## src/rtl/out_stream_buffer_pkg.sv

```systemverilog
`default_nettype none
// ---------------------------------------------------------------------------
// out_stream_buffer_pkg : shared state encoding and SoC default sizes
// Revision: 1.0
// ---------------------------------------------------------------------------
package out_stream_buffer_pkg;

   typedef enum logic [0:0] {
      IDLE = 1'b0,
      HELD = 1'b1
   } cpu_state_t;

   localparam int OSB_DATA_W = 16;
   localparam int OSB_DEPTH  = 8;

endpackage
`default_nettype wire

```

## src/rtl/out_stream_buffer_sync_fifo.sv

```systemverilog
`default_nettype none
// ---------------------------------------------------------------------------
// sync_fifo : DATA_W x DEPTH first-word fall-through FIFO with level count
// Revision: 1.0
// ---------------------------------------------------------------------------
module sync_fifo #(
   parameter int DATA_W = 16,
   parameter int DEPTH  = 8,
   parameter int ADDR_W = 3
) (
   input  logic              clk,
   input  logic              rst_b,
   input  logic              push,
   input  logic [DATA_W-1:0] wr_data,
   input  logic              pop,
   output logic [DATA_W-1:0] rd_data,
   output logic [ADDR_W:0]   level,
   output logic              full,
   output logic              empty
);

   localparam logic [ADDR_W:0] DEPTH_LVL = (ADDR_W+1)'(DEPTH);

   logic [DATA_W-1:0] mem [DEPTH];
   logic [ADDR_W-1:0] wr_ptr;
   logic [ADDR_W-1:0] rd_ptr;
   logic              do_push;
   logic              do_pop;

   assign full    = (level == DEPTH_LVL);
   assign empty   = (level == '0);
   assign do_push = push & ~full;
   assign do_pop  = pop & ~empty;
   assign rd_data = mem[rd_ptr];

   // Pointers wrap naturally because DEPTH is a power of two.
   always_ff @(posedge clk or negedge rst_b) begin
      if (!rst_b) begin
         wr_ptr <= '0;
         rd_ptr <= '0;
         level  <= '0;
      end else begin
         if (do_push) wr_ptr <= wr_ptr + ADDR_W'(1);
         if (do_pop)  rd_ptr <= rd_ptr + ADDR_W'(1);
         case ({do_push, do_pop})
            2'b10:   level <= level + (ADDR_W+1)'(1);
            2'b01:   level <= level - (ADDR_W+1)'(1);
            default: level <= level;
         endcase
      end
   end

   always_ff @(posedge clk) begin
      if (do_push) mem[wr_ptr] <= wr_data;
   end

endmodule
`default_nettype wire

```

## src/rtl/out_stream_buffer.sv

```systemverilog
`default_nettype none
// ---------------------------------------------------------------------------
// out_stream_buffer : CPU out_req/out_ack capture into a FIFO drained by valid/ready
// Revision: 1.0
// ---------------------------------------------------------------------------
module out_stream_buffer
   import out_stream_buffer_pkg::*;
#(
   parameter int DATA_W = OSB_DATA_W,
   parameter int DEPTH  = OSB_DEPTH,
   parameter int ADDR_W = 3
) (
   input  logic              clk,
   input  logic              rst_b,
   input  logic              out_req,
   input  logic [DATA_W-1:0] out_data,
   output logic              out_ack,
   output logic              snk_valid,
   output logic [DATA_W-1:0] snk_data,
   input  logic              snk_ready,
   output logic [ADDR_W:0]   level,
   output logic              full,
   output logic              empty
);

   cpu_state_t state;
   cpu_state_t state_nxt;
   logic       push;
   logic       pop;

   assign snk_valid = ~empty;
   assign pop       = snk_valid & snk_ready;

   always_ff @(posedge clk or negedge rst_b) begin
      if (!rst_b) begin
         state   <= IDLE;
         out_ack <= 1'b0;
      end else begin
         state   <= state_nxt;
         out_ack <= push;
      end
   end

   // One request level moves exactly one word; a full FIFO leaves it pending.
   always_comb begin
      state_nxt = state;
      push      = 1'b0;
      case (state)
         IDLE: begin
            if (out_req && !full) begin
               push      = 1'b1;
               state_nxt = HELD;
            end
         end
         HELD: begin
            if (!out_req) state_nxt = IDLE;
         end
         default: state_nxt = IDLE;
      endcase
   end

   sync_fifo #(
      .DATA_W (DATA_W),
      .DEPTH  (DEPTH),
      .ADDR_W (ADDR_W)
   ) u_fifo (
      .clk     (clk),
      .rst_b   (rst_b),
      .push    (push),
      .wr_data (out_data),
      .pop     (pop),
      .rd_data (snk_data),
      .level   (level),
      .full    (full),
      .empty   (empty)
   );

endmodule
`default_nettype wire

```

## config.mk

```make
export PLATFORM = ihp-sg13g2
export DESIGN_NAME = out_stream_buffer
export DESIGN_NICKNAME = d
export VERILOG_FILES = /design/src/rtl/out_stream_buffer_pkg.sv /design/src/rtl/out_stream_buffer_sync_fifo.sv /design/src/rtl/out_stream_buffer.sv
export SDC_FILE = /design/constraint.sdc
export NUM_CORES = 1
export LEC_CHECK = 0
export BUFFER_PORTS_ARGS = -buffer_cell sg13g2_buf_1
export CAP_MARGIN = 20
export CELL_PAD_IN_SITES_DETAIL_PLACEMENT = 0
export CELL_PAD_IN_SITES_GLOBAL_PLACEMENT = 1
export CORE_MARGIN = 17
export CORE_UTILIZATION = 50
export CTS_BUF_LIST = sg13g2_buf_16
export CTS_CLUSTER_DIAMETER = 60
export CTS_CLUSTER_SIZE = 4
export DETAILED_ROUTE_END_ITERATION = 12
export GPL_TIMING_DRIVEN = 1
export PLACE_DENSITY_LB_ADDON = 0.1
export SYNTH_ARGS = -nofsm -noshare
export SYNTH_HDL_FRONTEND = slang
export SYNTH_SLANG_ARGS = --single-unit
```

## constraint.sdc

```tcl
create_clock -name clk -period 2.4 [get_ports clk]
set_input_delay 0.24 -clock clk [delete_from_list [all_inputs] [get_ports clk]]
set_output_delay 0.24 -clock clk [all_outputs]
set_load 0.02 [all_outputs]
```

==> run summary, run 1 <==
The floorplan row count came out at 40. Setup total negative slack on the finished layout was measured at 0 ns. Initial cell density of the core: 0.514. In the synthesized netlist the dominant register cell turns out to be dfrbpq_1. The power density over the cells is 772 nW/µm², and the number of hold-repair buffers added at the cts stage is 0. The total instance count after detailed placement was 578. The worst setup path is launched from a flop. The die covers 35,600 µm². The total of cells resized after clock tree synthesis is 0. The critical path in this run is classified as flop to flop.

The first detailed-routing pass took 4 iterations. The global-route wire length before repair was 30,400 µm. TritonCTS built the clock tree. The area of the core region was 23,300 µm²; the DRC violations left was 0.

For this run, the number of standard cells in the final layout without fillers is 639. The number of different library cells used by synthesis comes to 29. The net count of the finished layout is 649.

After the first detailed-routing iteration, the DRC count stood at 130. The worst-case IR drop observed on VDD is 0.00853 V. The buffers inserted during post-CTS setup optimization is 0. The tools report the critical path arrival as 2.07 ns.

The count of endpoints failing hold in the final timing report came out at 0. For this block, the routed nets add up to 19,400 µm of wire. The flow ran to the end, but the final reports show violations. The area share of the largest cell type after synthesis works out to 0.573.

Setup repair after global routing left no endpoint under its margin. The routed layout has 3,693 vias. The tree is rooted in a buf_16. The logs give 0.573 for the part of the Yosys area used for sequential elements and 1 for the max-fanout violation count. The number of global-route vias before repair was 4,197. The repair_antennas step left the layout with diodes totalling 0. The post-route fraction of the period consumed by the critical path came out at 0.795. The worst max-slew margin expressed relative to the limit is 0.666.

The remaining global-route overflow is 0, and the height of the chip is 189 µm. Counting instances in the post-synthesis netlist gives the leading cell types as mux2_1 (146), dfrbpq_1 (140), mux4_1 (32). The largest driver fanout on the critical path is 8. The critical path endpoint category is a flop. The run gives 0.136 ns as the worst hold margin. Setup violations remaining at the end of the flow were counted as 0. The clock slew at the register clock pins of the worst setup and hold paths is 0.02 ns, and the number of nets with antenna violations after detailed routing is 0. The number of clock buffers added by TritonCTS is 49. The run gives 0 as the number of pins with negative max-slew slack in the final report. The detail-routed via count per cell was 5.78. Counting along the longest clock path gives a buffer depth of 3.

At the pin with the least slew margin, the transition time is 0.838 ns. Number of warnings issued by yosys: 1. The logs give 17 for the pin count of the biggest net entering global routing and 2.56 ns for the required time of the critical path. After detailed routing, the average wire length per cell comes to 30.3 µm. Dividing the synthesized area by the synthesized cell count gives 28.6 µm². Input and output buffers added on the ports amount to 43. Clock latency on the worst-skew pair, taken at its later pin, is 0.28 ns. Detailed placement finished with a half-perimeter wire length of 13,400 µm. For this design, the sink count on the clock tree is 140.

The netlist area before placement was 12,000 µm²; the fraction of final layout cells sized beyond drive strength 1 was 0.0861. In this run, synthesis produced a sequential element count of 140. The tools report the total of max-cap violations as 0. mux2_1 is the most common cell in the netlist. Routability-driven placement finished with a final weighted congestion of 0.464.

The synthesis-to-layout area growth was 25.8%. The checks that failed: max-fanout violations. The die is 189 µm wide. The leakage power summed over all cells was 651 nW.

Counting I/O delays and the setup requirement, the final critical path takes 1.91 ns. In the synthesized netlist, the number of instances is 418. All-layer global routing usage: 0.0759. Between clock sinks in the finished design, the worst skew comes to 0.00358 ns. Ranked by total cell area, the synthesized netlist is headed by dfrbpq_1 (57%), mux2_1 (22%), mux4_1 (10%).

The run gives 0.524 GHz as the achievable clock frequency. The min-delay analysis places its worst path in the category primary input to flop. Inserted tap cell count: 0.

The H-tree generated during clock tree synthesis spans 5 levels. dfrbpq_1 takes more of the synthesized area than any other cell. 44 I/O pins were placed. The initial antenna violation count came out at 0.
## kinds of logic after synthesis
kind of cell,share of synthesized area
compound gates,0.00803
xor+xnor,0.00849
buf+inv,0.0644
flops,0.573
mux,0.323
other cells,0.000606
simple gates,0.0226
## final timing paths
path                                    end             start  cells past startpoint  slack [ns]
min reg2reg                u_fifo.wr_ptr[2]  u_fifo.wr_ptr[2]                      1        0.28
min                                   state           out_req                      3        0.14
max reg2reg                u_fifo.mem[6][5]   u_fifo.level[2]                      6        0.49
max                        u_fifo.mem[6][5]   u_fifo.level[2]                      6        0.49
min in group asynchronous  u_fifo.wr_ptr[0]             rst_b                      1        0.29
max in group asynchronous   u_fifo.level[1]             rst_b                      2        1.87
## cells in the final DEF, fill, tap and decap left out, types with 4 or more instances in the layout
cell type  count
mux2_1       146
dfrbpq_1     140
tiehi        128
buf_1         78
buf_16        49
mux4_1        32
inv_1         17
xnor2_1        6
nor4_1         5
nand4_1        4
nor2b_1        4
buf_2          4
## per-layer routing
layer,vias up,routed length (µm),GRT usage
Metal5,-,0,0
Metal2,1697,10300,0.183
Metal3,23,9040,0.127
Metal1,1973,-,-
Metal4,0,72,0
## registers in the layout, indices dropped and copies added (netlist names)
| register | flops |
|---|---|
| u_fifo.rd_ptr | 3 |
| u_fifo.wr_ptr | 3 |
| state | 1 |
| u_fifo.mem | 128 |
| out_ack | 1 |
| u_fifo.level | 4 |
## stage by stage
step	setup slack (ns)	total power, mW	area (µm²)	utilization
after detailed placement	0.410	7.70	12800	0.548
after global placement	0.502	7.66	12800	0.548
final	0.492	11.6	15100	0.646
after global routing	0.327	12.1	15100	0.646
after CTS	0.469	11.7	15100	0.646
after floorplan	1.16	7.12	12900	-
## area by class of cell
cell class	count	area (µm²)
inverter	6	45.4
tie	128	929
timing repair buffer	82	602
fill	1029	8240
clock buffer	49	2220
sequential	140	6860
clock inverter	12	65.3
multi-input combinational	222	4340
## critical path: stages (launching register included)
cell,delay [ns]
dfrbpq_1,0.25
nor3_1,0.09
a21o_1,0.24
inv_8,0.05
nand4_1,0.69
buf_2,0.31
mux2_1,0.16
## report_power, final
| part | internal [mW] | total [mW] | switching, mW |
|---|---|---|---|
| Clock | 2.97 | 3.97 | 1.01 |
| Combinational | 1.55 | 2.59 | 1.03 |
| Sequential | 4.67 | 5.07 | 0.399 |
Note: power is estimated with default switching activity, not from simulation.
==> run 2: changes to the inputs <==
--- a/config.mk
+++ b/config.mk
@@ -5,12 +5,13 @@
 export SDC_FILE = /design/constraint.sdc
 export NUM_CORES = 1
 export LEC_CHECK = 0
+export ABC_AREA = 1
 export BUFFER_PORTS_ARGS = -buffer_cell sg13g2_buf_1
 export CAP_MARGIN = 20
 export CELL_PAD_IN_SITES_DETAIL_PLACEMENT = 0
 export CELL_PAD_IN_SITES_GLOBAL_PLACEMENT = 1
 export CORE_MARGIN = 17
-export CORE_UTILIZATION = 50
+export CORE_UTILIZATION = 45
 export CTS_BUF_LIST = sg13g2_buf_16
 export CTS_CLUSTER_DIAMETER = 60
 export CTS_CLUSTER_SIZE = 4
==> constraint.sdc (replaced) <==
create_clock -name clk -period 1.75 [get_ports clk]
set_input_delay 0.175 -clock clk [delete_from_list [all_inputs] [get_ports clk]]
set_output_delay 0.175 -clock clk [all_outputs]
set_load 0.02 [all_outputs]
==> run 2 against run 1 <==
Compared with the run above:
- the run still ends with max-fanout violations unresolved
- non-clock buffer count increased by 23
- first-iteration DRC count increased by 92%
- worst setup slack got worse by 0.37 ns
- synthesized cell count increased by 45%
- critical path type is now flop to output pin
- largest cell class unchanged
==> run summary, run 2 <==
The number of storage elements in the synthesis netlist came out at 140 (unchanged). The worst setup path is of the flop to output pin kind. The logs give 4 (unchanged) for the first-pass detailed-route iteration total and 0 (unchanged) for the count of endpoints failing hold in the final timing report.

After synthesis, the cell types taking the most area are dfrbpq_1 (57%), mux2_1 (12%), o21ai_1 (6.2%). Part of the power in registers: 0.442 (+0.006). The final total negative setup slack is 0 ns (unchanged), and the clock skew after layout is 0.00502 ns (+0.00145 ns).

The cell area reported after detailed placement came out at 13,000 µm² (+1.8%). The net switching power came out at 3.83 mW (+57%). The leakage power summed over all cells came out at 763 nW (+17%). The library cell used most frequently in the layout, excluding fill and tap cells, is dfrbpq_1. Among all flip-flop cells after synthesis, the most frequent one is dfrbpq_1. TritonCTS built the clock tree. The final antenna diode count came out at 0 (unchanged). Post-route fraction of the period consumed by the critical path: 0.933. The pin count of the biggest net entering global routing was 17 (unchanged); the worst max-slew margin expressed relative to the limit was 0.875 (+0.209). The slack of the worst reg-to-reg path is 0.15 ns (-0.34 ns), and the transition time of the tightest slew-check pin is 0.313 ns (-0.525 ns). The detail-routed via count per cell came out at 5.75 (-0.53%). The clock latency at the later pin of the worst-skew pair came out at 0.29 ns (about the same). The number of endpoints failing setup at the final stage is 0 (unchanged), and the average wire per cell in the routed design is 26.7 µm (-12%). The run gives 0 (unchanged) as the total of max-cap violations.

STA classifies the critical path startpoint as a flop. Netlist area before placement: 12,100 µm² (+0.74%). For the maximum root-to-sink buffer count, the log shows 3 (unchanged). The combinational share of power was 0.211 (-0.011). For the initial cell density of the core, the log shows 0.466 (-0.0484). The run gives 16,100 µm (+20%) as the placed wire-length estimate. The count of different cell masters after synthesis was 29 (unchanged); the floorplan row count was 42 (+5.0%). Number of port buffers: 43 (unchanged). The required time of the critical path is 1.57 ns (-0.99 ns), and the part of the Yosys area used for sequential elements is 0.569 (-0.00420).

In this run the clock root is driven by a buf_16. STA classifies the critical path endpoint as an output pin. The max-fanout violation count was 1 (unchanged).

For the achievable clock frequency, the log shows 0.613 GHz. The area share of the largest cell type after synthesis was 0.569 (-0.00420). The clock slew at the register clock pins of the worst setup and hold paths was 0.02 ns (about the same); the number of nets with antenna violations after detailed routing was 0 (unchanged). Number of DRC markers after the initial detailed-route iteration: 250 (+92%). The flow ran to the end, but the final reports show violations.

The global-route wire length before repair was 35,400 µm (+17%); the remaining global-route overflow was 0 (unchanged). For the final weighted congestion of routability-driven global placement, the log shows 0.472 (+1.6%). Capturing point of the worst reg2reg path: u_fifo.mem[1][5].

Worst hold path depth: 3 (unchanged). The width of the chip works out to 198 µm (+4.8%). The most numerous cell in the Yosys netlist is dfrbpq_1.

The fraction of final layout cells sized beyond drive strength 1 is 0.104 (+0.0183). Worst reg-to-reg path cell count: 10 (+4). The tools report the all-layer global routing usage as 0.0798 (+0.00391).

The largest driver fanout on the critical path is 7 (-1). Setup repair after global routing left no endpoint under its margin. Summed over all instances, the cell type with the most area after synthesis is dfrbpq_1. The number of H-tree levels is 5 (unchanged), and the final critical-path required period is 1.63 ns. The tools report the internal portion of total power as 11.9 mW (+30%). Counting flops per register, the top entry is u_fifo.mem.

The run gives 0.347 (+0.005) as the portion of total power attributed to the clock network. The total wire length was 22,500 µm (+16%). The largest registers in the layout are u_fifo.mem: 128 flops, u_fifo.level: 4 flops. Mean post-synth cell area: 19.9 µm² (-31%). The number of global-route vias before repair was 5,178 (+23%). The final setup slack of the worst path was 0.118 ns (-0.374 ns). The initial antenna violation count is 0 (unchanged).

The run gives 39,100 µm² (+9.7%) as the die outline area. The tools report the number of buffers added by the clock tree synthesis step as 49 (unchanged). Pre-CTS setup slack: 0.159 ns (-0.251 ns).

The top-level port count is 44 (unchanged). The start point of the worst min-delay path is out_req. The end point of the most critical hold path was state. The tools report the number of nets in the layout as 853 (+31%).

For the number of clock sinks, the log shows 140 (unchanged). The synthesis-to-layout area growth came out at 26.9%. The reg-to-reg startpoint is u_fifo.level[0]. The via total after detailed routing is 4,846 (+31%). For the critical path arrival, the log shows 1.46 ns (-0.61 ns). Switching fraction of total power: 0.243 (+0.0336).

Worst IR drop on VDD: 0.0121 V (+42%). The post-route cell area was 15,300 µm² (+1.6%); the power density over the cells was 1030 nW/µm² (+33%). The height of the chip came out at 198 µm (+4.8%). The commonest cells after synthesis are dfrbpq_1 (140), o21ai_1 (82), mux2_1 (78). For the cell count after synthesis, the log shows 606 (+45%).

Leaving out fill and tap cells, the most frequent cells in the layout are dfrbpq_1 (140), tiehi (128), buf_1 (94), o21ai_1 (82), mux2_1 (78). The number of warnings issued by yosys is 1 (unchanged). The number of pins with negative max-slew slack in the final report is 0 (unchanged), and the number of filler instances in the final layout is 1,386 (+35%). The tools report the inserted tap cell count as 0 (unchanged). The DRC violations left was 0 (unchanged). The checks that failed: max-fanout violations. The worst hold path belongs to the class primary input to flop. The area of the core region was 25,900 µm² (+11%); the flip-flop count of the largest register, all copies and words added was 128 (unchanged).
[run 2: cell count changes in the layout (fill, tap and decap cells not counted), moves of 6 or more]
cell | previous run | this run
mux2_2 | 0 | 10
nand2_1 | 3 | 75
o21ai_1 | 3 | 82
a21oi_1 | 2 | 35
a221oi_1 | 1 | 24
mux2_1 | 146 | 78
mux4_1 | 32 | 0
buf_2 | 4 | 10
inv_1 | 17 | 61
buf_1 | 78 | 94
a22oi_1 | 1 | 14
[run 2: worst max path at each step]
stage	from	to	slack (ns)	depth (start not counted)
4_1_cts	u_fifo.rd_ptr[0]	snk_data[3]	0.06	7
5_1_grt	u_fifo.level[0]	u_fifo.mem[1][9]	0.009	10
2_1_floorplan	u_fifo.level[0]	u_fifo.mem[7][11]	0.50	9
3_3_place_gp	u_fifo.level[0]	u_fifo.mem[1][5]	0.23	10
3_5_place_dp	u_fifo.level[0]	u_fifo.mem[1][5]	0.16	10
6_report	u_fifo.rd_ptr[0]	snk_data[9]	0.12	7
[run 2: critical path: stages, from the launching register on]
cell      delay, ns
dfrbpq_1       0.24
buf_1          0.19
buf_1          0.20
o21ai_1        0.10
a21oi_1        0.13
a221oi_1       0.07
a22oi_1        0.10
buf_1          0.15
[run 2: cell families after synthesis]
kind of cell,synth area share
compound gates,0.131
flops,0.569
buf+inv,0.0900
simple gates,0.0692
mux,0.134
xor+xnor,0.00722
other cells,0.000602
[run 2: per-layer routing]
metal | vias up | wire length (µm) | GRT usage
Metal3 | 86 | 10100 | 0.129
Metal5 | - | 0 | 0
Metal1 | 2527 | - | -
Metal2 | 2233 | 11800 | 0.197
Metal4 | 0 | 553 | 0
[run 2: area by class of cell]
class                           count  area, µm²  share of cell area
Timing Repair Buffer              105        787              0.0515
Tie cell                          128        929              0.0607
Multi-Input combinational cell    354       4120               0.269
Inverter                           55        325              0.0212
Clock inverter                     12       65.3             0.00427
Clock buffer                       49       2220               0.145
Sequential cell                   140       6860               0.448
[run 2: stage by stage]
stage / util / instances / total power, mW / hold WS, ns
floorplan: - / 733 / 9.30 / 0.259
global placement: 0.502 / 782 / 10.2 / 0.285
detailed placement: 0.502 / 782 / 10.3 / 0.285
CTS: 0.590 / 843 / 15.8 / 0.0255
global route: 0.591 / 843 / 16.5 / 0.0323
finish: 0.591 / 843 / 15.7 / 0.0428
[run 2: timing repair]
action	in CTS	in global routing
gates resized for setup	2	4
setup buffers	0	0
endpoints found under the setup margin	2	6
endpoints found under the hold margin	0	0
hold buffers	0	0
[run 2: power by group through the flow]
stage / Clock [mW] / Sequential (mW) / Combinational, mW
2_1_floorplan: 0 / 6.82 / 2.49
3_5_place_dp: 0 / 6.99 / 3.32
5_1_grt: 5.67 / 7.08 / 3.72
4_1_cts: 5.51 / 6.97 / 3.36
6_report: 5.47 / 6.96 / 3.31
3_3_place_gp: 0 / 6.96 / 3.28
==> run 3: changes to the inputs <==
--- a/config.mk
+++ b/config.mk
@@ -11,13 +11,14 @@
 export CELL_PAD_IN_SITES_DETAIL_PLACEMENT = 0
 export CELL_PAD_IN_SITES_GLOBAL_PLACEMENT = 1
 export CORE_MARGIN = 17
-export CORE_UTILIZATION = 45
-export CTS_BUF_LIST = sg13g2_buf_16
+export CORE_UTILIZATION = 46
+export CTS_BUF_LIST = sg13g2_buf_4
 export CTS_CLUSTER_DIAMETER = 60
 export CTS_CLUSTER_SIZE = 4
 export DETAILED_ROUTE_END_ITERATION = 12
 export GPL_TIMING_DRIVEN = 1
 export PLACE_DENSITY_LB_ADDON = 0.1
+export SETUP_SLACK_MARGIN = 0.1
 export SYNTH_ARGS = -nofsm -noshare
 export SYNTH_HDL_FRONTEND = slang
 export SYNTH_SLANG_ARGS = --single-unit
==> run 3 against run 2 <==
Compared with the run above:
- the run still ends with max-fanout violations unresolved
- design area fell by 6.6%
- combinational power grew 16%
- clock power down 65%
- sequential share of layout area grew 3.2 points
- critical path depth unchanged
- worst setup slack improved by 0.062 ns
- flip-flop and latch count unchanged
- critical path type unchanged
- highest routed layer unchanged
==> run summary, run 3 (synthesis gave the netlist of run 2 again) <==
The total of max-cap violations was 0 (unchanged); the post-route fraction of the period consumed by the critical path was 0.897 (-0.0356). The flip-flop count of the largest register, all copies and words added was 128 (unchanged); the via total after detailed routing was 4,796 (-1.0%). Number of filler instances in the final layout: 1,416 (+2.2%). The pin count of the biggest net entering global routing is 17 (unchanged). Number of H-tree levels: 5 (unchanged). The remaining global-route overflow is 0 (unchanged), and the final antenna diode count is 0 (unchanged). The run gives 1.40 ns (-0.06 ns) as the critical path arrival.

The number of port buffers came out at 43 (unchanged). The final weighted congestion of routability-driven global placement is 0.481 (+1.9%). The number of nets in the layout is 865 (+1.4%), and the inserted tap cell count is 0 (unchanged).

The initial antenna violation count came out at 0 (unchanged). Leaving out fill and tap cells, the most frequent cells in the layout are dfrbpq_1 (138), tiehi (128), o21ai_1 (82), mux2_1 (78), nand2_1 (74). The largest driver fanout on the critical path was 5 (-2). The register ranked first by flip-flop count was u_fifo.mem. The detail-routed via count per cell was 5.61 (-2.4%). The logs give 0.846 (-0.0290) for the worst max-slew margin expressed relative to the limit and 0.471 (+0.00554) for the initial cell density of the core.

The critical path endpoint category is an output pin. The launching element type of the critical path is a flop. The run gives 0.637 GHz (+4.0%) as the achievable clock frequency.

In this run the clock root is driven by a buf_4. Width of the chip: 196 µm (-0.91%). Multi-input logic area: 4150 µm² (+0.84%). The DRC violations left is 0 (unchanged). For the worst IR drop on VDD, the log shows 0.00823 V (-32%). The path class of the tightest hold or removal check is primary input to asynchronous set/reset pin. Register area: 6860 µm² (about the same). The transition time of the tightest slew-check pin works out to 0.385 ns (+0.0728 ns). The number of buffers added by the clock tree synthesis step is 49 (unchanged).

The tools report the total wire length as 22,300 µm (-0.84%). The checks that failed: max-fanout violations. The largest registers in the layout are u_fifo.mem: 128 flops, u_fifo.level: 4 flops.

TritonCTS built the clock tree. The floorplan row count came out at 42 (unchanged). The number of nets with antenna violations after detailed routing is 0 (unchanged), and the clock latency at the later pin of the worst-skew pair is 0.40 ns (+0.11 ns).

The power density over the cells was 888 nW/µm² (-14%); the max-fanout violation count was 1 (unchanged). Leakage power summed over all cells: 778 nW (+1.9%). For the area of the core region, the log shows 25,600 µm² (-1.2%). The final standard cell count with taps included and fillers excluded was 855 (+1.4%).

The total power draw was 12.7 mW (-19%); the clock slew at the register clock pins of the worst setup and hold paths was 0.04 ns (+0.02 ns). Number of DRC markers after the initial detailed-route iteration: 211 (-16%). For the top-level port count, the log shows 44 (unchanged). The global-route wire length before repair is 34,900 µm (-1.5%), and the first-pass detailed-route iteration total is 4 (unchanged). The average wire per cell in the routed design is 26.1 µm (-2.2%). By startpoint and endpoint, the worst setup path is classified as flop to output pin. The critical path's largest stage delay came out at 0.24 ns (about the same). The logs give 0 ns (unchanged) for the final total negative setup slack and 3 (unchanged) for the maximum root-to-sink buffer count.

The height of the chip works out to 196 µm (-0.91%). The fraction of final layout cells sized beyond drive strength 1 came out at 0.163 (+0.0582). Leaving out fill and tap cells, the most frequent cell in the layout is dfrbpq_1.

The logs give 1.57 ns (about the same) for the required time of the critical path and 781 (-0.13%) for the total instance count after detailed placement. The number of clock sinks was 140 (unchanged). Library cell contributing the largest single delay on the critical path: dfrbpq_2. The count of endpoints failing hold in the final timing report is 0 (unchanged). The signal on the critical path passes through buf_8, nor2_2, buf_8, buf_2, a221oi_1, a22oi_1, buf_2. The die outline area came out at 38,400 µm² (-1.8%). The run finished, with violations left.

The tools report the number of pins with negative max-slew slack in the final report as 0 (unchanged). The run gives 0.0113 ns (+0.00628 ns) as the clock skew after layout. The logs give 0 (unchanged) for the number of endpoints failing setup at the final stage and 16,100 µm (about the same) for the placed wire-length estimate.

The number of global-route vias before repair was 5,220 (+0.81%); the final critical-path required period was 1.57 ns (-0.0623 ns). The synthesis-to-layout area growth is 18.5%, and the all-layer global routing usage is 0.0797 (-0.000123). Setup repair after global routing could not meet its margin everywhere.
## run 3: metal layers
metal | GRT usage | up-vias | wire length, µm
Metal1 | - | 2549 | -
Metal2 | 0.198 | 2177 | 11800
Metal3 | 0.129 | 70 | 10000
Metal4 | 0 | 0 | 443
Metal5 | 0 | - | 0
## run 3: worst paths after layout
path                             startpoint               end  slack [ns]  depth (start not counted)
setup reg to reg            u_fifo.level[0]  u_fifo.mem[5][9]        0.23                          8
hold / removal                        rst_b   u_fifo.level[2]        0.04                          1
setup / recovery           u_fifo.rd_ptr[0]       snk_data[0]        0.18                          7
hold reg to reg            u_fifo.mem[5][6]  u_fifo.mem[5][6]        0.31                          2
min in group clk                out_data[6]  u_fifo.mem[5][6]        0.05                          3
max in group asynchronous             rst_b  u_fifo.wr_ptr[0]        1.42                          2
## run 3: timing repair
action / in CTS / in global routing
hold buffers: 2 / 0
hold endpoints to repair: 2 / 0
setup endpoints to repair: 30 / 18
pin swaps: 0 / 9
resized for setup: 30 / 52
setup buffers: 3 / 8
## run 3: layout make-up
class,count,area share
Clock inverter,12,0.00457
Inverter,55,0.0236
Timing Repair Buffer,117,0.0866
Tie cell,128,0.0650
Multi-Input combinational cell,354,0.290
Sequential cell,140,0.480
Clock buffer,49,0.0498
## run 3: report_power, final
group          switching (mW)  internal (mW)  total (mW)
Sequential              0.526           6.43        6.96
Clock                   0.863           1.04        1.91
Combinational            2.00           1.83        3.83
## run 3: metrics by stage
| step | utilization | hold WS [ns] | instance area, µm² | setup WS [ns] |
|---|---|---|---|---|
| floorplan | - | 0.259 | 13000 | 0.504 |
| global placement | 0.509 | 0.289 | 13000 | 0.0743 |
| detailed placement | 0.509 | 0.295 | 13000 | 0.0270 |
| CTS | 0.545 | 0.0199 | 14000 | 0.0661 |
| global route | 0.558 | 0.00388 | 14300 | 0.0723 |
| finish | 0.558 | 0.0391 | 14300 | 0.180 |
## run 3: critical path, delay by kind of cell, from the launching register on
kind                   cells  cell delay [ns]
DFF                        1             0.24
and+or+nand+nor            1             0.13
buffers and inverters      4             0.43
AOI/OAI and AO/OA          2             0.20
